--- config.mk ---
export PLATFORM = ihp-sg13g2
export DESIGN_NAME = banda_sortare
export DESIGN_NICKNAME = d
export VERILOG_FILES = /design/src/rtl/banda_pkg.sv /design/src/rtl/banda_delay_line.sv /design/src/rtl/banda_sortare.sv
export SDC_FILE = /design/constraint.sdc
export NUM_CORES = 1
export LEC_CHECK = 0
export BUFFER_PORTS_ARGS = -buffer_cell sg13g2_buf_2
export CAP_MARGIN = 20
export CORE_MARGIN = 22
export CORE_UTILIZATION = 50
export DETAILED_ROUTE_END_ITERATION = 10
export PLACE_DENSITY = 0.79
export SYNTH_ARGS = -nofsm -noshare
export SYNTH_HDL_FRONTEND = slang
export SYNTH_SLANG_ARGS = --single-unit
--- constraint.sdc ---
create_clock -name clk -period 0.9 [get_ports clk]
set_input_delay 0.045 -clock clk [delete_from_list [all_inputs] [get_ports clk]]
set_output_delay 0.045 -clock clk [all_outputs]
set_load 0.01 [all_outputs]
--- src/rtl/banda_pkg.sv ---
// Shared types and default constants for the sorting stage.
// Pure declarations: no timing, no flow control.
package banda_pkg;

    typedef enum logic {IDLE, EJECT} state_t;

    localparam int DELAY_DEF = 4;
    localparam int PULSE_DEF = 3;
    localparam int BATCH_DEF = 10;

endpackage

--- src/rtl/banda_delay_line.sv ---
// DEPTH-stage shift register with synchronous clear; all stage contents exposed on o_taps.
// Latency DEPTH cycles from i_dat to o_dat; shifts every cycle, no backpressure.
module banda_delay_line #(
    parameter int DEPTH = 4,
    parameter int W     = 2
) (
    input  logic               clk,
    input  logic               i_clr,
    input  logic [W-1:0]       i_dat,
    output logic [DEPTH*W-1:0] o_taps,
    output logic [W-1:0]       o_dat
);

    logic [W-1:0] r_sr [DEPTH];

    always_ff @(posedge clk) begin
        if (i_clr) begin
            for (int i = 0; i < DEPTH; i++) r_sr[i] <= '0;
        end else begin
            r_sr[0] <= i_dat;
            for (int i = 1; i < DEPTH; i++) r_sr[i] <= r_sr[i-1];
        end
    end

    for (genvar g = 0; g < DEPTH; g++) begin : g_taps
        assign o_taps[g*W +: W] = r_sr[g];
    end

    assign o_dat = r_sr[DEPTH-1];

endmodule

--- src/rtl/banda_sortare.sv ---
// Delays reject decisions to the ejector, drives a retriggerable eject pulse, counts good/bad items and batches.
// Exit events land DELAY cycles after the item strobe; items are never stalled (no backpressure).
module banda_sortare
    import banda_pkg::*;
#(
    parameter int DELAY     = DELAY_DEF,
    parameter int PULSE_LEN = PULSE_DEF,
    parameter int BATCH     = BATCH_DEF,
    parameter int CNT_W     = 8
) (
    input  logic             clk,
    input  logic             reset,
    input  logic             item,
    input  logic             z,
    output logic             eject,
    output logic [CNT_W-1:0] good_cnt,
    output logic [CNT_W-1:0] bad_cnt,
    output logic             batch_done,
    output logic             busy
);

    localparam logic [3:0]       PCNT_LOAD  = 4'(PULSE_LEN - 1);
    localparam logic [CNT_W-1:0] BATCH_LAST = CNT_W'(BATCH - 1);

    logic [2*DELAY-1:0] w_taps;
    logic [1:0]         w_exit;
    logic               w_good_exit;
    logic               w_bad_exit;

    state_t     r_state;
    state_t     w_state_nxt;
    logic [3:0] r_pcnt;
    logic [3:0] w_pcnt_nxt;
    logic       r_eject;

    logic [CNT_W-1:0] r_good_cnt;
    logic [CNT_W-1:0] r_bad_cnt;
    logic [CNT_W-1:0] r_batch_cnt;
    logic             r_batch_done;

    banda_delay_line #(
        .DEPTH (DELAY),
        .W     (2)
    ) u_delay (
        .clk    (clk),
        .i_clr  (reset),
        .i_dat  ({item, item & z}),
        .o_taps (w_taps),
        .o_dat  (w_exit)
    );

    assign w_good_exit = w_exit[1] & ~w_exit[0];
    assign w_bad_exit  = w_exit[1] &  w_exit[0];

    always_comb begin
        w_state_nxt = r_state;
        w_pcnt_nxt  = r_pcnt;
        case (r_state)
            IDLE: begin
                if (w_bad_exit) begin
                    w_state_nxt = EJECT;
                    w_pcnt_nxt  = PCNT_LOAD;
                end
            end
            EJECT: begin
                // A reject arriving on the last pulse cycle still retriggers, so eject never dips.
                if (w_bad_exit) begin
                    w_pcnt_nxt = PCNT_LOAD;
                end else if (r_pcnt == 4'd0) begin
                    w_state_nxt = IDLE;
                end else begin
                    w_pcnt_nxt = r_pcnt - 4'd1;
                end
            end
            default: begin
                w_state_nxt = IDLE;
                w_pcnt_nxt  = 4'd0;
            end
        endcase
    end

    always_ff @(posedge clk) begin
        if (reset) begin
            r_state <= IDLE;
            r_pcnt  <= 4'd0;
            r_eject <= 1'b0;
        end else begin
            r_state <= w_state_nxt;
            r_pcnt  <= w_pcnt_nxt;
            r_eject <= (w_state_nxt == EJECT);
        end
    end

    always_ff @(posedge clk) begin
        if (reset) begin
            r_good_cnt   <= '0;
            r_bad_cnt    <= '0;
            r_batch_cnt  <= '0;
            r_batch_done <= 1'b0;
        end else begin
            r_batch_done <= 1'b0;
            if (w_good_exit) begin
                if (r_good_cnt != '1) r_good_cnt <= r_good_cnt + 1'b1;
                if (r_batch_cnt == BATCH_LAST) begin
                    r_batch_cnt  <= '0;
                    r_batch_done <= 1'b1;
                end else begin
                    r_batch_cnt <= r_batch_cnt + 1'b1;
                end
            end
            if (w_bad_exit && (r_bad_cnt != '1)) r_bad_cnt <= r_bad_cnt + 1'b1;
        end
    end

    // A stage's rej bit is only ever set alongside its valid bit, so OR-ing every tap equals OR-ing the valids.
    assign busy       = (|w_taps) | r_eject;
    assign eject      = r_eject;
    assign good_cnt   = r_good_cnt;
    assign bad_cnt    = r_bad_cnt;
    assign batch_done = r_batch_done;

endmodule

# After elaboration in Yosys (flattened, before gate mapping)
# Memory sizes are Yosys's and may differ from the RTL's.
# Cells that the tools add are included.
[word_totals]
reg_bits = 30
memories = 1
elab_cells = 50
input_bits = 4
ramBits = 8
out_inout_bits = 19
[memory_table]
columns = ["name", "depth", "width", "rd", "rd_clocked_by_memory_dff", "write_ports", "line_no", "rtl"]
rows = [
  ["u_delay.r_sr", 4, 2, 4, 0, 4, "banda_delay_line.sv:14", "logic [W-1:0] r_sr [DEPTH];"],
]
[classes]
eq_ne = 5
n_reduce_logical = 6
add_sub_neg = 4
n_bitwise = 11
mux = 17
[ops]
columns = ["op", "n"]
rows = [
  ["8-bit by 1-bit adder with 8-bit output (second input constant)", 3],
  ["8-bit != test (second input constant)", 2],
  ["4-bit two-way mux", 3],
  ["8-bit by 4-bit equality test with 1-bit output (second input constant)", 1],
  ["2-bit two-way mux", 4],
  ["8-bit two-way mux", 1],
  ["4-bit one-hot mux with 2 select lines", 1],
  ["8-bit OR reduction", 1],
  ["1-bit two-way mux", 7],
  ["1-bit bitwise OR", 5],
  ["4-bit zero test", 1],
  ["2-bit AND reduction", 2],
  ["4-bit by 1-bit subtractor with 4-bit output (second input constant)", 1],
  ["1-bit bitwise AND", 3],
  ["3-bit != test (second input constant)", 1],
  ["1-bit NOT", 3],
  ["2-bit != test (second input constant)", 1],
  ["1-bit one-hot mux with 2 select lines", 1],
  ["2-bit OR reduction", 1],
  ["1-bit logical AND", 1],
]

# Depth between registers and ports, before layout
# Gate-level depths: netlist of run 1.
[logic_depth]
word_depth = 4
ltp_mapped = 5
depth_no_buf = 4

# Modules after synthesis
# Synthesis of run 1 repeated with hierarchy kept, for this count alone.
[unflattened]
cells_unflattened = 184
hier_area_um2 = 3278.6
[modules_own_cells]
columns = ["mod", "cells_each", "seq_area_each_um2", "n_inst", "area_each_um2"]
rows = [
  ["banda_sortare", 165, 1469.7, 1, 2792.4],
  ["banda_delay_line", 19, 391.9, 1, 486.3],
]

# Worst setup path after synthesis of run 1
# Ideal clock, no wire load.
[synth_timing]
kind = "reg-to-reg"
start = "memory u_delay.r_sr[3][1]"
end = "register r_bad_cnt[6] (netlist: bad_cnt[6])"
path_slack_ns = -0.075
path_stages_with_launch = 5
path_buffers = 0
required_ns = 0.783
period_less_slack_ns = 0.975
arrival_ns = 0.858
setup_ns = 0.117
path_cell_list = "dfrbpq_1 > nand4_1 > nor3_2 > mux2_1 > and2_1"
[synth_lines]
columns = ["element", "line_no", "rtl"]
rows = [
  ["start: declaration", "banda_delay_line.sv:14", ""],
  ["end signal: assignment", "banda_sortare.sv:111", "if (w_bad_exit && (r_bad_cnt != '1)) r_bad_cnt <= r_bad_cnt + 1'b1;"],
  ["end: declaration", "banda_sortare.sv:37", "logic [CNT_W-1:0] r_bad_cnt;"],
]

# Worst setup path in the final report of run 1
[layout_timing]
start = "register r_batch_cnt[2]"
end = "register r_batch_cnt[7]"
[layout_between]
elab_chain_cells = 2
elab_cells_between_ends = 3
cone_classes = "1 x add/sub; 1 x eq/ne; 1 x mux"
[layout_lines]
columns = ["element", "line_no", "rtl"]
rows = [
  ["start: declaration", "banda_sortare.sv:38", "logic [CNT_W-1:0] r_batch_cnt;"],
  ["start signal: assignment", "banda_sortare.sv:108", "r_batch_cnt <= r_batch_cnt + 1'b1;"],
  ["8-bit by 1-bit adder with 8-bit output / 8-bit by 4-bit equality test with 1-bit output (equally long branches)", "banda_sortare.sv:108, banda_sortare.sv:104", ""],
  ["8-bit two-way mux *", "banda_sortare.sv:104", "if (r_batch_cnt == BATCH_LAST) begin"],
]
# Mark *: on every way between the ends. The rest lies on a longest branch, timed or not.
# A chain may end at the register's enable or synchronous reset.

==> results of run 1 <==
[sequential cells by signal (all words and copies together) (netlist names)]
signal,cells
eject,1
batch_done,1
bad_cnt,8
u_delay.r_sr,8
good_cnt,8
r_batch_cnt,8
r_pcnt,4
[kinds of logic (layout without fill, tap and decap cells)]
kind of cell,Yosys count,in the layout
xor+xnor,7,7
mux,1,1
compound gates,25,25
simple gates,94,94
buf+inv,14,86
flops,38,38
other cells,1,38
[synthesized netlist by cell type, types with 4 or more instances]
library cell,number,area [µm²]
nor2_1,17,123
nand2_1,9,65.3
inv_1,8,43.5
nor3_1,13,118
dfrbpq_1,38,1860
nor4_1,7,76.2
and4_1,5,72.6
nand4_1,4,43.5
nand3_1,8,72.6
a21oi_1,16,145
nor2b_1,11,99.8
xnor2_1,5,72.6
and2_1,6,54.4
o21ai_1,8,72.6
buf_1,6,43.5
[layout by cell type, fill, tap and decap left out, types with 8 or more instances in the layout]
| cell type | count |
|---|---|
| nand3_1 | 8 |
| nor2_1 | 15 |
| inv_1 | 10 |
| buf_4 | 10 |
| a21oi_1 | 14 |
| nor3_1 | 9 |
| dfrbpq_1 | 32 |
| tiehi | 38 |
| buf_2 | 27 |
| buf_1 | 36 |
| nor2b_1 | 10 |
| o21ai_1 | 8 |
| nand2_1 | 9 |
[final timing paths]
path         slack [ns]                             to                     startpoint  depth (start not counted)
max               -0.03    r_batch_cnt[7]$_SDFFE_PP0P_    r_batch_cnt[2]$_SDFFE_PP0P_                          5
min                0.02        bad_cnt[3]$_SDFFE_PP0P_                          reset                          2
max reg2reg       -0.03    r_batch_cnt[7]$_SDFFE_PP0P_    r_batch_cnt[2]$_SDFFE_PP0P_                          5
min reg2reg        0.27  u_delay.r_sr[2][0]$_SDFF_PP0_  u_delay.r_sr[1][0]$_SDFF_PP0_                          1
[cell type report]
| cell class | count | area [µm²] |
|---|---|---|
| timing repair buffer | 62 | 541 |
| tie | 38 | 276 |
| inverter | 8 | 43.5 |
| sequential | 38 | 1870 |
| clock buffer | 14 | 167 |
| fill | 317 | 2070 |
| multi-input combinational | 127 | 1340 |
| clock inverter | 2 | 10.9 |
[power breakdown]
group | internal, mW | switching [mW]
logic | 0.0257 | 0.0464
clock network | 0.435 | 0.396
registers | 2.29 | 0.00377
[per-layer routing]
layer	part of all wire [%]	up-vias	GRT usage [%]	wire (µm)
Metal2	58	643	14.7	3350
Metal3	40	19	7.24	2300
Metal1	-	839	-	-
Metal5	0	-	0	0
Metal4	1.6	0	0	90
[through the flow]
step	util, %	instances
2_1_floorplan	-	217
3_3_place_gp	61.1	262
3_5_place_dp	61.1	262
4_1_cts	65.4	282
5_1_grt	67.3	289
6_report	67.3	289
[repair_timing]
| item | in CTS | in global routing |
|---|---|---|
| gates cloned | 0 | 0 |
| resized for setup | 5 | 13 |
| setup buffers | 2 | 7 |
| endpoints found under the setup margin | 10 | 19 |
| hold endpoints to repair | 2 | 0 |
| pin swaps | 3 | 7 |
| hold buffers | 2 | 0 |
==> run summary, run 1 <==
violated checks -> negative setup slack
Final HPWL DP -> 4.15 mm
worst-case clock buffer depth -> 2
slowest CP cell -> dfrbpq_2
height of the die -> 124 µm
design area -> 0.00425 mm²
final net count -> 288
RSZ-0062 raised after global routing -> true
Post-DRT Antenna Nets -> 0
DIE AREA -> 0.0154 mm²
startpoint types -> flip-flop
I/O pin cnt -> 23
starting density of the core -> 50.7%
main combinational cell family by area after synthesis -> simple AND/OR/NAND/NOR gates
DRT iter0 DRCs -> 75
WP buf/inv -> 1
register area share after synthesis -> 58.0%
Distinct cells, synth -> 26
post-synthesis cell area -> 0.00321 mm²
nature of the critical path endpoint -> flip-flop
gr ovfl total -> 0
worst setup margin -> -0.0257 ns
worst hold path class -> in2reg
Hold Fails Final Rpt -> 0
clk root buf -> buf_4
Clock Latency Late Sink -> 0.22 ns
Rel. slew slack -> 93.3%
Compound-Gate Fraction of Synth Area -> 7.24%
Wirelength per Cell -> 19.9 µm
Pre-Repair DR Iteration Count -> 4
tap cells -> 0
worst-margin pin slew -> 0.168 ns
fin crit period -> 0.926 ns
Power Density -> 752 mW/mm²
I/O Buffers -> 22
Vias -> 1,501
final setup TNS -> -0.0847 ns
fmax -> 1.08 GHz
vias per inst -> 5.19
largest net degree at the start of global routing -> 9
status -> finished with violations
Die W -> 124 µm
GP Congestion -> 0.491
max-fanout violation count -> 0
VDD IR max -> 0.0117 V
number of diodes -> 0
CP Cell Sequence -> nand3_1 -> buf_1 -> nor4_2 -> xnor2_1 -> nor2_1
Final Max Slew Viols -> 0
first-pass GRT wire length -> 9.16 mm
CTS tree -> done
Slowest Stage Delay on Critical Path -> 0.22 ns
GRT Resource Usage Total -> 5.25%
Worst EP required -> 1.01 ns
# DRC -> 0
Pwr Total -> 3.20 mW
xor-xnor portion of the synthesized cell area -> 3.17%
Setup Viol. Count Final -> 5
wirelength, routed -> 5.74 mm
post-synthesis mux area share -> 0.565%
area grow syn2layout -> 32.6%
layout cell share with drive strength beyond 1 -> 21.1%
fin crit share -> 103%
CTS Buf Count -> 9
Max-Cap Viols -> 0
WHS -> 0.0229 ns
crit path DAT -> 1.04 ns
clk sinks -> 38
Crit Path Category -> reg2reg
Syn. warnings -> 1
initial antenna violation count -> 0
vias in the first global route -> 1,537
CP max FO -> 4
P_leak -> 148 nW
H-tree levels -> 3
area of placed instances -> 0.00386 mm²
clk_skew -> 0.00637 ns
Post-Syn Instances -> 180
pre-CTS setup slack -> -0.0480 ns
core area -> 0.00633 mm²
CP delay by family, top -> simple AND/OR/NAND/NOR gates
synthesized flop and latch total -> 38
Mapped Avg Cell Area -> 17.8 µm²
ys flop type -> dfrbpq_1
post-synthesis simple-gate area fraction -> 28.1%
Cell Rows -> 21
Worst-path clk slew -> 0.05 ns
(Power assumes the default switching activity.)
==> inputs of run 2 (changes only) <==
--- a/config.mk
+++ b/config.mk
@@ -13,4 +13,5 @@
 export PLACE_DENSITY = 0.79
 export SYNTH_ARGS = -nofsm -noshare
 export SYNTH_HDL_FRONTEND = slang
+export SYNTH_HIERARCHICAL = 1
 export SYNTH_SLANG_ARGS = --single-unit
==> run summary, run 2 <==
Cell Rows -> 21
Final Max Slew Viols -> 0
commonest non-fill, non-tap cells in the layout -> 40 x buf_1, 38 x tiehi, 28 x dfrbpq_1, 26 x buf_2, 15 x nor2_1
fmax -> 1.07 GHz
sequential power share -> 71.8%
DRT iter0 DRCs -> 51
Power Density -> 740 mW/mm²
Post-Syn Instances -> 184
worst-case clock buffer depth -> 2
clk sinks -> 38
register area share after synthesis -> 56.8%
ys flop type -> dfrbpq_1
Sw Share -> 13.8%
Syn. warnings -> 4
Reg2Reg Setup Slack -> -0.03 ns
Wirelength per Cell -> 18.8 µm
startpoint types -> flip-flop
Post-DRT Antenna Nets -> 0
P_leak -> 147 nW
first-pass GRT wire length -> 8.95 mm
switching pwr -> 443 µW
crit path DAT -> 1.06 ns
Filler cells -> 327
Die W -> 125 µm
height of the die -> 125 µm
Setup Viol. Count Final -> 5
Clock Latency Late Sink -> 0.23 ns
fin crit share -> 104%
Pwr Total -> 3.20 mW
area grow syn2layout -> 32.0%
Post-synth top cells -> 38 x dfrbpq_1, 20 x nor2_1, 14 x a21oi_1
tap cells -> 0
Mapped Avg Cell Area -> 17.8 µm²
number of diodes -> 0
Vias -> 1,518
most common cell after layout, fill and taps aside -> buf_1
area leader, netlist -> dfrbpq_1
DIE AREA -> 0.0156 mm²
WHS -> 0.0339 ns
core area -> 0.00640 mm²
worst hold path class -> in2reg
I/O pin cnt -> 23
CTS Buf Count -> 9
clk root buf -> buf_4
I/O Buffers -> 22
worst setup margin -> -0.0340 ns
vias per inst -> 5.11
largest net degree at the start of global routing -> 9
CTS tree -> done
Clock power frac -> 25.8%
wirelength, routed -> 5.57 mm
status -> finished with violations
dominant cells by area after synthesis -> dfrbpq_1 57%, nor2_1 4.4%, a21oi_1 3.9%, nor2b_1 3.6%, nor3_1 3.6%
Synth top area share -> 56.8%
part of the power in combinational logic -> 2.4%
layout cell share with drive strength beyond 1 -> 20.2%
Worst-path clk slew -> 0.04 ns
starting density of the core -> 51.2%
RSZ-0062 raised after global routing -> true
CP max FO -> 6
Distinct cells, synth -> 28
Worst EP required -> 1.02 ns
most common cell in the synthesized netlist -> dfrbpq_1
Final HPWL DP -> 4.13 mm
GP Congestion -> 0.497
synthesized flop and latch total -> 38
Rel. slew slack -> 91.2%
post-synthesis cell area -> 0.00328 mm²
GRT Resource Usage Total -> 5.21%
VDD IR max -> 0.00837 V
# DRC -> 0
clk_skew -> 0.00673 ns
worst-margin pin slew -> 0.221 ns
Max-Cap Viols -> 0
final net count -> 296
Pre-Repair DR Iteration Count -> 4
violated checks -> negative setup slack
max-fanout violation count -> 0
H-tree levels -> 3
initial antenna violation count -> 0
nature of the critical path endpoint -> flip-flop
gr ovfl total -> 0
Int Pwr -> 2.76 mW
fin crit period -> 0.934 ns
Hold Fails Final Rpt -> 0
Crit Path Category -> reg2reg
vias in the first global route -> 1,574
## run 2: changes by cell type in the layout (fill, tap and decap cells not counted), moves of 3 or more
cell / before / now
buf_1: 36 / 40
nor3_1: 9 / 12
nor3_2: 6 / 2
dfrbpq_1: 32 / 28
nor2b_1: 10 / 13
dfrbpq_2: 6 / 10
## run 2: area by class of cell
cell class | instances | area, µm² | area share [%]
clock buffer | 14 | 167 | 3.86
clock inverter | 2 | 10.9 | 0.252
inverter | 6 | 32.7 | 0.755
multi-input combinational | 132 | 1370 | 31.7
sequential | 38 | 1880 | 43.4
tie | 38 | 276 | 6.37
timing repair buffer | 67 | 590 | 13.6
## run 2: path summary, 6_finish.rpt
kind | start | end | cells after the start
worst max-delay path | bad_cnt[3]$_SDFFE_PP0P_ | bad_cnt[6]$_SDFFE_PP0P_ | 5
worst min-delay path | z | u_delay/r_sr[0][0]$_SDFF_PP0_ | 3
worst max register to register | bad_cnt[3]$_SDFFE_PP0P_ | bad_cnt[6]$_SDFFE_PP0P_ | 5
worst min register to register | u_delay/r_sr[1][1]$_SDFF_PP0_ | u_delay/r_sr[2][1]$_SDFF_PP0_ | 1
## run 2: per-stage QoR
stage	setup TNS, ns	utilization [%]	setup WS [ns]	std cells	cell area [µm²]
finish	-0.0887	67.6	-0.0340	297	4330
global placement	0	61.9	0.0135	270	3960
CTS	-0.0900	66.1	-0.0314	292	4230
global route	-1.22	67.6	-0.103	297	4330
floorplan	-0.336	-	-0.0985	220	3570
detailed placement	-0.0602	61.9	-0.0384	270	3960
## run 2: what timing repair did
item,in CTS,in global routing
pin swaps,4,9
setup endpoints to repair,9,25
hold buffers,2,0
setup buffers,4,5
gates resized for setup,7,11
hold endpoints to repair,2,0
## run 2: power by group through the flow
stage               clock (mW)  sequential [mW]  combinational [mW]
finish                   0.825             2.30              0.0779
global route             0.929             2.30              0.0882
CTS                      0.861             2.30              0.0758
detailed placement           0             2.33              0.0693
global placement             0             2.33              0.0683
floorplan                    0             2.32              0.0430
## run 2: logic make-up (layout without fill, tap and decap cells)
family | after synthesis | in the layout | synth area share (%)
buffers and inverters | 12 | 89 | 2.38
other | 2 | 38 | 0.443
AND/OR/NAND/NOR | 98 | 98 | 28.7
flip-flops | 38 | 38 | 56.8
AO/OA/AOI/OAI | 24 | 24 | 6.97
multiplexers | 3 | 3 | 1.66
XOR/XNOR | 7 | 7 | 3.10
## run 2: critical path, stage by stage, from the launching register on
cell      delay, ns
dfrbpq_2       0.19
nand4_1        0.13
buf_4          0.12
nor4_2         0.12
mux2_1         0.19
nor2b_2        0.08
## run 2: layer usage
metal | vias to the layer above | GRT usage [%] | routed length [µm]
Metal1 | 856 | - | -
Metal2 | 638 | 14.3 | 3150
Metal3 | 22 | 7.44 | 2290
Metal4 | 2 | 0 | 122
Metal5 | - | 0 | 13
